This design was run with modified .lib files in place of the original ASAP7 PDK's. Gate delays, capacitances and power were changed (see the excerpt below), so these are not the results of the original ASAP7. The PDK's .lef, .gds and wire RC files are unchanged.

**src/rtl/input_port_pkg.sv**
```systemverilog
// Shared types and field layout for the input port packetiser.
// INPUT_PORT_CSUM_EN adds an XOR checksum tail flit to every packet.
package input_port_pkg;

   typedef enum logic [1:0] {
      ST_IDLE = 2'd0,
      ST_HEAD = 2'd1,
      ST_BODY = 2'd2,
      ST_TAIL = 2'd3
   } state_t;

   localparam int LEN_W = 8;

   // Head-flit field offsets, measured downward from the flit MSB
   localparam int HDR_OFS = 0;

   function automatic int addr_ofs(input int hdr_w);
      return hdr_w;
   endfunction

   function automatic int len_ofs(input int hdr_w, input int addr_w);
      return hdr_w + addr_w;
   endfunction

   function automatic int nflit(input int data_w, input int flit_w);
`ifdef INPUT_PORT_CSUM_EN
      return data_w / flit_w + 2;
`else
      return data_w / flit_w + 1;
`endif
   endfunction

endpackage

```
**src/rtl/flit_fifo.sv**
```systemverilog
// First-word-fall-through flit buffer; dout reads zero while empty.
// Pointers wrap explicitly so non power-of-two depths also work.
module flit_fifo #(
   parameter int FLIT_W     = 64,
   parameter int FIFO_DEPTH = 32
) (
   input  logic                          clk,
   input  logic                          rst_n,
   input  logic                          push,
   input  logic [FLIT_W-1:0]             din,
   output logic                          full,
   input  logic                          pop,
   output logic [FLIT_W-1:0]             dout,
   output logic                          empty,
   output logic [$clog2(FIFO_DEPTH):0]   count
);

   localparam int AW = (FIFO_DEPTH > 1) ? $clog2(FIFO_DEPTH) : 1;
   localparam int CW = $clog2(FIFO_DEPTH) + 1;
   localparam logic [AW-1:0] LAST = AW'(FIFO_DEPTH - 1);

   logic [FLIT_W-1:0] mem [FIFO_DEPTH];
   logic [AW-1:0]     wr_ptr, rd_ptr;
   logic              do_push, do_pop;

   assign full    = (count == CW'(FIFO_DEPTH));
   assign empty   = (count == '0);
   assign do_push = push && !full;
   assign do_pop  = pop && !empty;
   assign dout    = empty ? '0 : mem[rd_ptr];

   always_ff @(posedge clk) begin
      if (do_push) mem[wr_ptr] <= din;
   end

   always_ff @(posedge clk or negedge rst_n) begin
      if (!rst_n) begin
         wr_ptr <= '0;
         rd_ptr <= '0;
         count  <= '0;
      end else begin
         if (do_push) wr_ptr <= (wr_ptr == LAST) ? '0 : wr_ptr + AW'(1);
         if (do_pop)  rd_ptr <= (rd_ptr == LAST) ? '0 : rd_ptr + AW'(1);
         count <= count + CW'(do_push) - CW'(do_pop);
      end
   end

endmodule

```
**src/rtl/input_port_param.sv**
```systemverilog
// Packetiser: captures a granted header/address/payload and streams head,
// body (and with INPUT_PORT_CSUM_EN a checksum tail) flits into a FWFT FIFO.
module input_port_param
   import input_port_pkg::*;
#(
   parameter int DATA_W     = 1024,
   parameter int FLIT_W     = 64,
   parameter int HDR_W      = 9,
   parameter int ADDR_W     = 10,
   parameter int FIFO_DEPTH = 32
) (
   input  logic                          clk,
   input  logic                          rst_n,
   input  logic                          arbiter_gnt,
   input  logic [HDR_W-1:0]              header_pkt_send,
   input  logic [ADDR_W-1:0]             dst_addr_arbiter_send,
   input  logic [DATA_W-1:0]             data_arbiter_send,
   output logic                          ready_encap_dfx,
   input  logic                          rd_en,
   output logic [FLIT_W-1:0]             dout,
   output logic                          empty,
   output logic [$clog2(FIFO_DEPTH):0]   fifo_count
);

   localparam int NBEAT    = DATA_W / FLIT_W;
   localparam int NFLIT    = nflit(DATA_W, FLIT_W);
   localparam int CNT_W    = $clog2(FIFO_DEPTH) + 1;
   localparam int BEAT_W   = (NBEAT > 1) ? $clog2(NBEAT) : 1;
   localparam int HDR_MSB  = FLIT_W - 1 - HDR_OFS;
   localparam int ADDR_MSB = FLIT_W - 1 - addr_ofs(HDR_W);
   localparam int LEN_MSB  = FLIT_W - 1 - len_ofs(HDR_W, ADDR_W);
   localparam logic [BEAT_W-1:0] LAST_BEAT = BEAT_W'(NBEAT - 1);

   state_t              state, state_nxt;
   logic [HDR_W-1:0]    hdr_q;
   logic [ADDR_W-1:0]   addr_q;
   logic [DATA_W-1:0]   pay_q;
   logic [BEAT_W-1:0]   beat;
   logic [FLIT_W-1:0]   head_flit, push_data;
   logic [CNT_W-1:0]    free;
   logic                push, full, accept, body_push;
`ifdef INPUT_PORT_CSUM_EN
   logic [FLIT_W-1:0]   csum_q;
`endif

   // rst_n gating keeps ready low for the whole reset window
   assign free            = CNT_W'(FIFO_DEPTH) - fifo_count;
   assign ready_encap_dfx = rst_n && (state == ST_IDLE) && (free >= CNT_W'(NFLIT));
   assign accept          = arbiter_gnt && ready_encap_dfx;
   assign body_push       = (state == ST_BODY) && !full;

   always_comb begin
      head_flit = '0;
      head_flit[HDR_MSB  -: HDR_W]  = hdr_q;
      head_flit[ADDR_MSB -: ADDR_W] = addr_q;
      head_flit[LEN_MSB  -: LEN_W]  = LEN_W'(NFLIT);
   end

   always_ff @(posedge clk or negedge rst_n) begin
      if (!rst_n) state <= ST_IDLE;
      else        state <= state_nxt;
   end

   always_comb begin
      state_nxt = state;
      push      = 1'b0;
      push_data = '0;
      case (state)
         ST_IDLE: if (accept) state_nxt = ST_HEAD;
         ST_HEAD: begin
            push      = 1'b1;
            push_data = head_flit;
            if (!full) state_nxt = ST_BODY;
         end
         ST_BODY: begin
            push      = 1'b1;
            push_data = pay_q[DATA_W-1 -: FLIT_W];
`ifdef INPUT_PORT_CSUM_EN
            if (!full && beat == LAST_BEAT) state_nxt = ST_TAIL;
`else
            if (!full && beat == LAST_BEAT) state_nxt = ST_IDLE;
`endif
         end
`ifdef INPUT_PORT_CSUM_EN
         ST_TAIL: begin
            push      = 1'b1;
            push_data = csum_q;
            if (!full) state_nxt = ST_IDLE;
         end
`endif
         default: state_nxt = ST_IDLE;
      endcase
   end

   always_ff @(posedge clk or negedge rst_n) begin
      if (!rst_n)         beat <= '0;
      else if (accept)    beat <= '0;
      else if (body_push) beat <= (beat == LAST_BEAT) ? '0 : beat + BEAT_W'(1);
   end

   // Payload shifts left so the next beat always sits at the top
   always_ff @(posedge clk) begin
      if (accept) begin
         hdr_q  <= header_pkt_send;
         addr_q <= dst_addr_arbiter_send;
         pay_q  <= data_arbiter_send;
`ifdef INPUT_PORT_CSUM_EN
         csum_q <= '0;
`endif
      end else if (body_push) begin
         pay_q  <= pay_q << FLIT_W;
`ifdef INPUT_PORT_CSUM_EN
         csum_q <= csum_q ^ pay_q[DATA_W-1 -: FLIT_W];
`endif
      end
   end

   flit_fifo #(
      .FLIT_W     (FLIT_W),
      .FIFO_DEPTH (FIFO_DEPTH)
   ) u_fifo (
      .clk   (clk),
      .rst_n (rst_n),
      .push  (push),
      .din   (push_data),
      .full  (full),
      .pop   (rd_en),
      .dout  (dout),
      .empty (empty),
      .count (fifo_count)
   );

endmodule
```
**config.mk**
```make
export PLATFORM = asap7
export DESIGN_NAME = input_port_param
export DESIGN_NICKNAME = d
export VERILOG_FILES = /design/src/rtl/input_port_pkg.sv /design/src/rtl/flit_fifo.sv /design/src/rtl/input_port_param.sv
export SDC_FILE = /design/constraint.sdc
export NUM_CORES = 2
export LEC_CHECK = 0
export ABC_AREA = 1
export BUFFER_PORTS_ARGS = -buffer_cell BUFx3_ASAP7_75t_R
export CORE_UTILIZATION = 55
export CORNER = TC
export CTS_CLUSTER_SIZE = 20
export DETAILED_ROUTE_END_ITERATION = 7
export HOLD_SLACK_MARGIN = 5.0
export PLACE_DENSITY = 0.75
export SLEW_MARGIN = 0
export SYNTH_ARGS = -nofsm -noshare
export SYNTH_HDL_FRONTEND = slang
export SYNTH_SLANG_ARGS = --single-unit
export TC_NLDM_LIB_FILES = /design/modified/asap7sc7p5t_AO_RVT_TT_nldm_211120.lib /design/modified/asap7sc7p5t_INVBUF_RVT_TT_nldm_220122.lib /design/modified/asap7sc7p5t_OA_RVT_TT_nldm_211120.lib /design/modified/asap7sc7p5t_SIMPLE_RVT_TT_nldm_211120.lib /design/modified/asap7sc7p5t_SEQ_RVT_TT_nldm_220123.lib
```
**constraint.sdc**
```tcl
# times in ps, capacitances in fF
create_clock -name clk -period 510 [get_ports clk]
set_input_delay 25.5 -clock clk [delete_from_list [all_inputs] [get_ports clk]]
set_output_delay 25.5 -clock clk [all_outputs]
set_load 10 [all_outputs]
```
**asap7_excerpts/config.mk**
```make
# From asap7/config.mk (excerpt)
# A value set with ?= is a default, which the design's own settings replace.
export DONT_USE_CELLS          = *x1p*_ASAP7* *xp*_ASAP7*
export DONT_USE_CELLS          += SDF* ICG*
export IO_PLACER_H             ?= M4
export IO_PLACER_V             ?= M5
export PLACE_DENSITY ?= 0.60
export MIN_ROUTING_LAYER       ?= M2
export MIN_CLK_ROUTING_LAYER   ?= M4
export MAX_ROUTING_LAYER       ?= M7
```
**asap7_excerpts/tech.lef**
```lef
# From asap7/lef/asap7_tech_1x_201209.lef (excerpt)
LAYER M1
  TYPE ROUTING ;
  DIRECTION VERTICAL ;
  PITCH 0.036 ;
  WIDTH 0.018 ;
END M1
LAYER M2
  TYPE ROUTING ;
  DIRECTION HORIZONTAL ;
  WIDTH 0.018 ;
  PITCH 0.045 0.036 ;
END M2
LAYER M3
  TYPE ROUTING ;
  DIRECTION VERTICAL ;
  PITCH 0.036 ;
  WIDTH 0.018 ;
END M3
LAYER M4
  TYPE ROUTING ;
  DIRECTION HORIZONTAL ;
  PITCH 0.048 ;
  WIDTH 0.024 ;
END M4
LAYER M5
  TYPE ROUTING ;
  DIRECTION VERTICAL ;
  PITCH 0.048 ;
  WIDTH 0.024 ;
END M5
LAYER M6
  TYPE ROUTING ;
  DIRECTION HORIZONTAL ;
  PITCH 0.064 ;
  WIDTH 0.032 ;
END M6
LAYER M7
  TYPE ROUTING ;
  DIRECTION VERTICAL ;
  PITCH 0.064 ;
  WIDTH 0.032 ;
  TYPE ROUTING ;
  DIRECTION VERTICAL ;
END M7
# From asap7/lef/asap7sc7p5t_28_R_1x_220121a.lef (excerpt)
SITE asap7sc7p5t
  CLASS CORE ;
  SIZE 0.054 BY 0.270 ;
END asap7sc7p5t
```
**asap7_excerpts/setRC.tcl**
```tcl
# From asap7/setRC.tcl (excerpt)
# Resistance in kohm and capacitance in fF, per um of wire. Final timing uses extracted values instead.
set_layer_rc -layer M2 -resistance 4.62311E-02 -capacitance 1.84542E-01
set_layer_rc -layer M3 -resistance 3.63251E-02 -capacitance 1.53955E-01
set_layer_rc -layer M4 -resistance 2.03083E-02 -capacitance 1.89434E-01
set_layer_rc -layer M5 -resistance 1.93005E-02 -capacitance 1.71593E-01
set_layer_rc -layer M6 -resistance 1.18619E-02 -capacitance 1.76146E-01
set_layer_rc -layer M7 -resistance 1.25311E-02 -capacitance 1.47030E-01
set_wire_rc -signal -resistance 3.23151E-02 -capacitance 1.73323E-01
set_wire_rc -clock -resistance 5.13971E-02 -capacitance 1.44549E-01
```
**asap7_excerpts/modified/cells.lib**
```liberty
/* modified .lib: these are not the original PDK's values */
/* An excerpt, not the whole library; the values are the modified ones that the flow read. It holds,
   for a selection of cell families, the type with the most total area after synthesis. Some cells
   of the worst setup path after synthesis are included. Delay tables are given for some arcs of
   that path, cut to the rows and columns near its slews and loads. Of an arc's conditions, only
   those that set its delay on the path are kept. The other tables are samples, cut to their first
   index points. All files have the units and conditions of the first. Everything else is left out.
   */
/* /design/modified/asap7sc7p5t_AO_RVT_TT_nldm_211120.lib (modified) */
library (asap7sc7p5t_AO_RVT_TT_nldm_211120) {
  delay_model : table_lookup;
  capacitive_load_unit (1,ff);
  leakage_power_unit : "1pW";
  time_unit : "1ps";
  voltage_unit : "1V";
  input_threshold_pct_fall : 50;
  input_threshold_pct_rise : 50;
  nom_voltage : 0.7;
  output_threshold_pct_fall : 50;
  output_threshold_pct_rise : 50;
  slew_lower_threshold_pct_fall : 10;
  slew_lower_threshold_pct_rise : 10;
  slew_upper_threshold_pct_fall : 90;
  slew_upper_threshold_pct_rise : 90;
  lu_table_template (delay_template_7x7_x1) {
    variable_1 : input_net_transition;
    variable_2 : total_output_net_capacitance;
  }
  cell (AOI21x1_ASAP7_75t_R) {
    area : 0.11664;
    leakage_power () {
      value : 96.4888;
    }
    pin (Y) {
      direction : output;
      function : "(!A1 * !B) + (!A2 * !B)";
      max_capacitance : 23.04;
      timing () {
        related_pin : "A2";
        timing_sense : negative_unate;
        timing_type : combinational;
        cell_rise (delay_template_7x7_x1) {
          index_1 ("20, 40, 80");
          index_2 ("0.72, 1.44, 2.88");
          values ( \
            "8.89327, 10.8169, 14.3748", \
            "11.1361, 13.4543, 17.5384", \
            "14.315, 17.2093, 22.3312" \
          );
        }
      }
    }
    pin (A1) {
      direction : input;
      capacitance : 1.21265;
    }
    pin (A2) {
      direction : input;
      capacitance : 1.04999;
    }
    pin (B) {
      direction : input;
      capacitance : 1.23646;
    }
  }
}
/* /design/modified/asap7sc7p5t_INVBUF_RVT_TT_nldm_220122.lib (modified) */
library (asap7sc7p5t_INVBUF_RVT_TT_nldm_211120) {
  lu_table_template (delay_template_7x7_x1) {
    variable_1 : input_net_transition;
    variable_2 : total_output_net_capacitance;
  }
  cell (BUFx2_ASAP7_75t_R) {
    area : 0.0729;
    leakage_power () {
      value : 70.9415;
    }
    pin (Y) {
      direction : output;
      function : "A";
      max_capacitance : 92.16;
      timing () {
        related_pin : "A";
        timing_sense : positive_unate;
        timing_type : combinational;
        cell_rise (delay_template_7x7_x1) {
          index_1 ("10, 20");
          index_2 ("5.76, 11.52");
          values ( \
            "24.4076, 34.304", \
            "27.1202, 37.0143" \
          );
        }
      }
    }
    pin (A) {
      direction : input;
      capacitance : 0.486194;
    }
  }
  cell (INVx1_ASAP7_75t_R) {
    area : 0.04374;
    leakage_power () {
      value : 30.1837;
    }
    pin (Y) {
      direction : output;
      function : "!A";
      max_capacitance : 46.08;
      timing () {
        related_pin : "A";
        timing_sense : negative_unate;
        timing_type : combinational;
        cell_rise (delay_template_7x7_x1) {
          index_1 ("10, 20, 40");
          index_2 ("5.76, 11.52");
          values ( \
            "18.9671, 33.9514", \
            "21.422, 36.3276", \
            "26.3749, 41.2586" \
          );
        }
      }
    }
    pin (A) {
      direction : input;
      capacitance : 0.576533;
    }
  }
}
/* /design/modified/asap7sc7p5t_OA_RVT_TT_nldm_211120.lib (modified) */
library (asap7sc7p5t_OA_RVT_TT_nldm_211120) {
  lu_table_template (delay_template_7x7_x1) {
    variable_1 : input_net_transition;
    variable_2 : total_output_net_capacitance;
  }
  power_lut_template (power_template_7x7_x1) {
    variable_1 : input_transition_time;
    variable_2 : total_output_net_capacitance;
  }
  cell (OAI21x1_ASAP7_75t_R) {
    area : 0.11664;
    leakage_power () {
      value : 74.2451;
    }
    pin (Y) {
      direction : output;
      function : "(!A1 * !A2) + (!B)";
      max_capacitance : 46.08;
      timing () {
        related_pin : "B";
        timing_sense : negative_unate;
        timing_type : combinational;
        when : "(!A1 * A2)";
        cell_rise (delay_template_7x7_x1) {
          index_1 ("10, 20, 40");
          index_2 ("0.72, 1.44, 2.88");
          values ( \
            "5.85395, 7.10353, 9.34872", \
            "7.74651, 9.45291, 12.234", \
            "10.3047, 12.7357, 16.5662" \
          );
        }
      }
      internal_power () {
        related_pin : "B";
        when : "(!A1 * A2)";
        rise_power (power_template_7x7_x1) {
          index_1 ("5, 10");
          index_2 ("0.72, 1.44");
          values ( \
            "0.482823, 0.488009", \
            "0.468759, 0.478151" \
          );
        }
      }
    }
    pin (A1) {
      direction : input;
      capacitance : 0.856548;
    }
    pin (A2) {
      direction : input;
      capacitance : 0.733423;
    }
    pin (B) {
      direction : input;
      capacitance : 0.963031;
    }
  }
}
/* /design/modified/asap7sc7p5t_SIMPLE_RVT_TT_nldm_211120.lib (modified) */
library (asap7sc7p5t_SIMPLE_RVT_TT_nldm_211120) {
  lu_table_template (delay_template_7x7_x1) {
    variable_1 : input_net_transition;
    variable_2 : total_output_net_capacitance;
  }
  power_lut_template (power_template_7x7_x1) {
    variable_1 : input_transition_time;
    variable_2 : total_output_net_capacitance;
  }
  cell (AND2x2_ASAP7_75t_R) {
    area : 0.08748;
    leakage_power () {
      value : 76.3909;
    }
    pin (Y) {
      direction : output;
      function : "(A * B)";
      max_capacitance : 92.16;
      timing () {
        related_pin : "B";
        timing_sense : positive_unate;
        timing_type : combinational;
        cell_rise (delay_template_7x7_x1) {
          index_1 ("40, 80");
          index_2 ("1.44, 2.88");
          values ( \
            "16.9276, 19.0541", \
            "20.8367, 22.9863" \
          );
        }
      }
    }
    pin (A) {
      direction : input;
      capacitance : 0.434993;
    }
    pin (B) {
      direction : input;
      capacitance : 0.47369;
    }
  }
  cell (FAx1_ASAP7_75t_R) {
    area : 0.20412;
    leakage_power () {
      value : 167.629;
    }
    pin (CON) {
      direction : output;
      function : "(!A * !B) + (!A * !CI) + (!B * !CI)";
      max_capacitance : 46.08;
      timing () {
        related_pin : "A";
        timing_sense : negative_unate;
        timing_type : combinational;
        cell_rise (delay_template_7x7_x1) {
          index_1 ("5, 10, 20");
          index_2 ("0.72, 1.44, 2.88");
          values ( \
            "11.269, 14.5747, 21.15", \
            "12.2077, 15.5449, 22.1122", \
            "13.8873, 17.2204, 23.8138" \
          );
        }
      }
    }
    pin (SN) {
      direction : output;
      function : "(A * B * !CI) + (A * !B * CI) + (!A * B * CI) + (!A * !B * !CI)";
      max_capacitance : 46.08;
    }
    pin (A) {
      direction : input;
      capacitance : 1.69907;
    }
    pin (B) {
      direction : input;
      capacitance : 1.85694;
    }
    pin (CI) {
      direction : input;
      capacitance : 1.38985;
    }
  }
  cell (NAND2x1_ASAP7_75t_R) {
    area : 0.08748;
    leakage_power () {
      value : 75.7255;
    }
    pin (Y) {
      direction : output;
      function : "(!A) + (!B)";
      max_capacitance : 46.08;
      timing () {
        related_pin : "A";
        timing_sense : negative_unate;
        timing_type : combinational;
        cell_fall (delay_template_7x7_x1) {
          index_1 ("10, 20");
          index_2 ("0.72, 1.44, 2.88");
          values ( \
            "6.34488, 7.87723, 10.8778", \
            "7.65842, 9.46145, 12.6631" \
          );
        }
      }
      internal_power () {
        related_pin : "B";
        rise_power (power_template_7x7_x1) {
          index_1 ("5, 10");
          index_2 ("0.72, 1.44");
          values ( \
            "0.224918, 0.233865", \
            "0.21607, 0.22308" \
          );
        }
      }
    }
    pin (A) {
      direction : input;
      capacitance : 0.940674;
    }
    pin (B) {
      direction : input;
      capacitance : 0.940814;
    }
  }
  cell (NOR2x1_ASAP7_75t_R) {
    area : 0.08748;
    leakage_power () {
      value : 36.9283;
    }
    pin (Y) {
      direction : output;
      function : "(!A * !B)";
      max_capacitance : 46.08;
      timing () {
        related_pin : "A";
        timing_sense : negative_unate;
        timing_type : combinational;
        cell_rise (delay_template_7x7_x1) {
          index_1 ("5, 10");
          index_2 ("0.72, 1.44, 2.88");
          values ( \
            "9.30614, 12.1194, 17.6615", \
            "10.8138, 13.6492, 19.2202" \
          );
        }
      }
    }
    pin (A) {
      direction : input;
      capacitance : 0.911238;
    }
    pin (B) {
      direction : input;
      capacitance : 0.925634;
    }
  }
  cell (OR2x2_ASAP7_75t_R) {
    area : 0.08748;
    leakage_power () {
      value : 102.126;
    }
    pin (Y) {
      direction : output;
      function : "(A) + (B)";
      max_capacitance : 92.16;
      timing () {
        related_pin : "A";
        timing_sense : positive_unate;
        timing_type : combinational;
        cell_rise (delay_template_7x7_x1) {
          index_1 ("5, 10, 20");
          index_2 ("1.44, 2.88, 5.76");
          values ( \
            "12.5224, 14.8057, 18.8904", \
            "13.7164, 16.0105, 20.0971", \
            "15.9954, 18.26, 22.3448" \
          );
        }
      }
    }
    pin (A) {
      direction : input;
      capacitance : 0.369903;
    }
    pin (B) {
      direction : input;
      capacitance : 0.380158;
    }
  }
  cell (TIEHIx1_ASAP7_75t_R) {
    area : 0.04374;
    leakage_power () {
      value : 0.596246;
    }
    pin (H) {
      direction : output;
      function : "1";
    }
  }
  cell (XOR2x2_ASAP7_75t_R) {
    area : 0.16038;
    leakage_power () {
      value : 153.149;
    }
    pin (Y) {
      direction : output;
      function : "(A * !B) + (!A * B)";
      max_capacitance : 92.16;
      timing () {
        related_pin : "A";
        timing_sense : positive_unate;
        timing_type : combinational;
        when : "!B";
        cell_rise (delay_template_7x7_x1) {
          index_1 ("5, 10, 20");
          index_2 ("1.44, 2.88, 5.76");
          values ( \
            "16.1261, 18.861, 23.5482", \
            "16.9706, 19.7037, 24.3908", \
            "18.5365, 21.2568, 25.9276" \
          );
        }
      }
    }
    pin (A) {
      direction : input;
      capacitance : 0.764295;
    }
    pin (B) {
      direction : input;
      capacitance : 0.806786;
    }
  }
}
/* /design/modified/asap7sc7p5t_SEQ_RVT_TT_nldm_220123.lib (modified) */
library (asap7sc7p5t_SEQ_RVT_TT_nldm_220123) {
  lu_table_template (delay_template_7x7) {
    variable_1 : input_net_transition;
    variable_2 : total_output_net_capacitance;
  }
  power_lut_template (passive_power_template_7x1) {
    variable_1 : input_transition_time;
  }
  cell (DFFASRHQNx1_ASAP7_75t_R) {
    area : 0.37908;
    pin (QN) {
      direction : output;
      function : "IQN";
      max_capacitance : 46.08;
      timing () {
        related_pin : "CLK";
        timing_sense : non_unate;
        timing_type : rising_edge;
        cell_fall (delay_template_7x7) {
          index_1 ("5, 10, 20");
          index_2 ("0.72, 1.44, 2.88");
          values ( \
            "45.5152, 50.5757, 58.478", \
            "47.0042, 52.0764, 59.9825", \
            "49.9251, 54.9987, 62.9064" \
          );
        }
      }
    }
    pin (CLK) {
      direction : input;
      capacitance : 0.384206;
    }
    pin (D) {
      direction : input;
      capacitance : 0.466194;
    }
    pin (RESETN) {
      direction : input;
      capacitance : 0.614026;
    }
    pin (SETN) {
      direction : input;
      capacitance : 0.895944;
    }
    ff (IQN,IQNN) {
      clear : "!SETN";
      clocked_on : "CLK";
      next_state : "!D";
      preset : "!RESETN";
    }
  }
  cell (DFFHQNx1_ASAP7_75t_R) {
    area : 0.2916;
    leakage_power () {
      value : 215.953;
    }
    pin (QN) {
      direction : output;
      function : "IQN";
      max_capacitance : 46.08;
    }
    pin (CLK) {
      direction : input;
      capacitance : 0.394031;
      internal_power () {
        when : "(!D * !QN)";
        fall_power (passive_power_template_7x1) {
          index_1 ("5, 10");
          values ( \
            "0.757465, 0.752935" \
          );
        }
      }
    }
    pin (D) {
      direction : input;
      capacitance : 0.463822;
    }
    ff (IQN,IQNN) {
      clocked_on : "CLK";
      next_state : "!D";
    }
  }
}
```
The following results are with the modified .lib, not the original.
== The excerpt's cells in the synthesized netlist ==
Instances and area
  DFFHQNx1: number 3091, area of all instances 901.336 µm²
  OAI21x1: number 3652, area of all instances 425.969 µm²
  NAND2x1: number 4110, area of all instances 359.543 µm²
  AOI21x1: number 2243, area of all instances 261.624 µm²
  INVx1: number 2949, area of all instances 128.989 µm²
  AND2x2: number 1064, area of all instances 93.079 µm²
  OR2x2: number 933, area of all instances 81.619 µm²
  BUFx2: number 1063, area of all instances 77.493 µm²
  DFFASRHQNx1: number 22, area of all instances 8.340 µm²
  NOR2x1: number 54, area of all instances 4.724 µm²
  XOR2x2: number 12, area of all instances 1.925 µm²
  FAx1: number 1, area of all instances 0.204 µm²
  TIEHIx1: number 1, area of all instances 0.044 µm²
  types not in the excerpt (19): number 788, area of all instances 73.804 µm²
  total: number 19983, area of all instances 2418.691 µm²

== Worst setup path after synthesis, arc by arc ==
No wires, ideal clock.
Start of the path
  path kind: reg2reg
  clock arrival at the launching flip-flop: 0.0 ps
Arc by arc
  DFFASRHQNx1: pins CLK -> QN, edges rise -> fall, input slew 0.0 ps, output load 1.81 fF, cell delay 51.1 ps
  INVx1: pins A -> Y, edges fall -> rise, input slew 26.5 ps, output load 11.40 fF, cell delay 37.6 ps
  AND2x2: pins B -> Y, edges rise -> rise, input slew 67.2 ps, output load 2.76 fF, cell delay 21.5 ps
  NAND2x1: pins A -> Y, edges rise -> fall, input slew 10.9 ps, output load 1.48 fF, cell delay 8.1 ps
  AND2x2: pins A -> Y, edges fall -> fall, input slew 10.3 ps, output load 11.05 fF, cell delay 22.8 ps
  AOI21x1: pins A2 -> Y, edges fall -> rise, input slew 23.9 ps, output load 0.91 fF, cell delay 9.9 ps
  BUFx4f: pins A -> Y, edges rise -> rise, input slew 11.1 ps, output load 4.80 fF, cell delay 17.8 ps
  BUFx4f: pins A -> Y, edges rise -> rise, input slew 12.6 ps, output load 6.08 fF, cell delay 19.5 ps
  BUFx6f: pins A -> Y, edges rise -> rise, input slew 15.0 ps, output load 5.04 fF, cell delay 17.1 ps
  BUFx2: pins A -> Y, edges rise -> rise, input slew 10.1 ps, output load 9.39 fF, cell delay 30.7 ps
  NAND2x1: pins B -> Y, edges rise -> fall, input slew 38.3 ps, output load 0.96 fF, cell delay 10.1 ps
  OAI21x1: pins B -> Y, edges fall -> rise, input slew 11.7 ps, output load 0.46 fF, cell delay 5.7 ps
End of the path
  arrival time: 251.9 ps
  required time: 493.1 ps
  setup slack: 241.2 ps

The following results are with the modified .lib, not the original.
==> summary.md <==
| Metric | Value |
|---|---|
| Worst vdd ir | `8.278 mV` |
| Vias | `217900` |
| Antenna Violating Nets Remaining | `0` |
| Clk sink count | `3113` |
| Detail Placement HPWL | `~42000 um` |
| Top Ports | `between 1000 and 1500` |
| Syn avg cell area | `0.1210 um^2` |
| Final GP Congestion | `approximately 0.6` |
| Achievable Freq | `1947 MHz` |
| Vias/cell | `7.986` |
| Sw Share | `34.65%` |
| Ratio of cells with drive above 1 in the final layout | `38.29%` |
| Crit path DAT | `~490 ps` |
| P_int | `roughly 36 mW` |
| All-Layer GR Usage | `around 17%` |
| Combinational power share | `approximately half` |
| Worst-Skew Late Latency | `~110 ps` |
| DRT Wirelength | `between 80000 and 90000 um` |
| Core Util, Final | `between 60% and 70%` |
| RR Startpoint | `state[0]` |
| Post-Place Worst Slack | `around 83 ps` |
| CTS tree | `built` |
| CP startpoint kind | `flip-flop` |
| Top-count cell post-synth | `NAND2x1` |
| Sequential area share after synthesis | `37.61%` |
| Final period util | `100.7%` |
| Actual slew at the worst max-slew pin | `437.2 ps` |
| Core area | `0.004383 mm^2` |
| Hold Crit Class | `in2reg` |
| Setup crit start | `u_fifo.rd_ptr[1]` |
| Fin crit period | `513.6 ps` |
| Worst hold slack | `approximately 8.6 ps` |
| Synth cell types | `32` |
| Clock root cell | `BUFx16f` |
| Setup ws final | `-3.561 ps` |
| Mapped cell area | `between 0.002 and 0.0025 mm^2` |
| WL/cell | `3.154 um` |
| Post-synth ARST share | `0.7067%` |
| Largest net degree at the start of global routing | `118` |
| Start point of the worst hold path | `data_arbiter_send[136]` |
| Psw | `19.35 mW` |
| Die area | `0.004667 mm^2` |
| Depth of the CTS H-tree | `4` |
| Global-route wire length before repair | `101700 um` |
| Critical path capture point type | `output port` |
| Vias in the first global route | `174700` |
| Outcome | `finished with violations` |
| Inserted Clock Buffers | `between 150 and 200` |
| Power per Cell Area | `~19000 mW/mm^2` |
| Cells after Synth | `~20000` |
| Final hold viol count | `0` |
| Starting Density | `55.18%` |
| Synth top area share | `37.27%` |
| Gr ovfl total | `0` |
| Synth Register Bits | `3113` |
| Initial DRC count | `~4600` |
| Pins Over Slew Limit | `158` |
| Final net count | `about 28000` |
| Maxcap violations | `0` |
| Fill cells | `17070` |
| Synth area leaders | `DFFHQNx1 (37%), OAI21x1 (18%), NAND2x1 (15%)` |
| Commonest cells post-synth | `NAND2x1 (4110), OAI21x1 (3652), DFFHQNx1 (3091), INVx1 (2949), AOI21x1 (2243)` |
| Violated checks | `max-slew violations, negative setup slack` |
| Layout Skew | `~16 ps` |
| Chip Width | `around 70 um` |
| FF-to-FF setup slack | `11 ps` |
| Yosys warnings | `1` |
| Clock-pin slew on the worst setup and hold paths | `19 ps` |
| Slew headroom | `-36.61%` |
| LEAKAGE | `1863 nW` |
| Die Ht | `between 60 and 70 um` |
| Critical path type | `reg2out` |
| Clk pwr share | `a little over an eighth` |
| Final setup fails | `1` |
| CTS Buffer Depth | `4` |
| Seq pwr share | `36.8%` |
| DRC Markers | `0` |
| Post-synth top flop | `DFFHQNx1` |
| Area Overhead vs Synth | `24.63%` |
| Worst-path fanout max | `69` |
| Antenna diodes | `0` |
| Rows | `~250` |
| CP required | `485 ps` |
| Buffers added on ports | `1118` |
| Cell accounting for the most synthesized area | `DFFHQNx1` |
| Drt pass-1 iters | `8` |
## state kept, by name, summed over array words and instances, names as in the netlist
signal         count
addr_q            10
u_fifo.mem      2048
u_fifo.rd_ptr      5
beat               4
u_fifo.count       6
u_fifo.wr_ptr      5
pay_q           1024
hdr_q              9
state              2
## cells by family after synthesis
| kind of cell | count (synthesis) | synth area share [%] |
|---|---|---|
| flip-flops | 3113 | 37.61 |
| AO/OA/AOI/OAI | 6010 | 28.90 |
| buffers and inverters | 4541 | 10.57 |
| XOR/XNOR | 16 | 0.1061 |
| adder cells (fa/ha/maj) | 1 | 0.008439 |
| other | 1 | 0.001808 |
| AND/OR/NAND/NOR | 6301 | 22.81 |
## layer usage
metal / share of wire (%) / global-route usage [%] / wire length, um
M7: 0.056 / 0.03060 / 48
M6: 0.31 / 0.006614 / 265
M5: 9.8 / 5.787 / 8449
M4: 16 / 5.803 / 13510
M3: 47 / 36.45 / 40510
M2: 27 / 37.15 / 23270
## cell usage in the layout (no fill, tap or decap), drive strengths merged
cell type,count
AOI211,1
OAI21,3652
INV,2966
XOR2,12
NAND3,1
DFFASRHQN,22
OR2,933
AO32,1
NOR2,55
OAI22,19
OR3,13
OA21,3
AND3,119
TIEHI,22
AO21,91
XNOR2,4
CKINVDC,1
AOI21,2243
BUF,8117
AND4,1
DFFHQN,3091
OR4,1
NAND2,4114
FA,1
AND2,1064
## repair_timing
action | in CTS | in global routing
endpoints found under the hold margin | 1076 | 1019
setup buffers | 0 | 3
setup endpoints to repair | 0 | 16
gates resized for setup | 0 | 1
hold buffers | 4214 | 2005
## metrics by stage
step                setup TNS (ps)  instance area [um^2]  power [mW]  cells
floorplan                        0                  2420       40.40  20000
global placement                 0                  2471       43.05  20800
detailed placement               0                  2471       43.29  20800
CTS                              0                  2867       52.96  25270
global route               -0.5989                  3015       56.62  27280
finish                      -3.561                  3015       55.83  27280
## worst paths after layout
check | end | depth (start not counted)
setup / recovery | dout[26] | 8
hold / removal | pay_q[136] | 9
max in group asynchronous | u_fifo.wr_ptr[4] | 9
setup reg to reg | pay_q[839] | 10
hold reg to reg | u_fifo.mem[15][3] | 1
min in group asynchronous | u_fifo.count[0] | 9
## area by class of cell
type | count | area, um^2 | area share [%]
clock buffers | 246 | 86.66 | 2.875
flip-flops and latches | 3113 | 909.7 | 30.18
inverters | 2950 | 129.3 | 4.290
repair buffers | 7871 | 611.2 | 20.28
tie cells | 22 | 0.9623 | 0.03192
clock inverters | 17 | 1.706 | 0.05659
multi-input cells | 12330 | 1253 | 41.58
well taps | 737 | 21.49 | 0.7129
## worst max-delay path, stage by stage (launching register included)
cell and delay (ps):
DFFASRHQNx1 78, BUFx3 36, BUFx6f 34, AOI21x1 24, OAI21x1 19, AOI21x1 9, OAI21x1 15, AOI21x1 13
BUFx3 32
## power groups by stage
stage	Clock, mW	Sequential (mW)	Combinational (mW)
after detailed placement	0	20.6	22.7
after global placement	0	20.5	22.5
after floorplan	0	20.3	20.1
final	7.48	20.5	27.8
after CTS	7.37	20.3	25.3
after global routing	7.61	20.7	28.3
No activity file was read; power rests on OpenSTA's default activity.
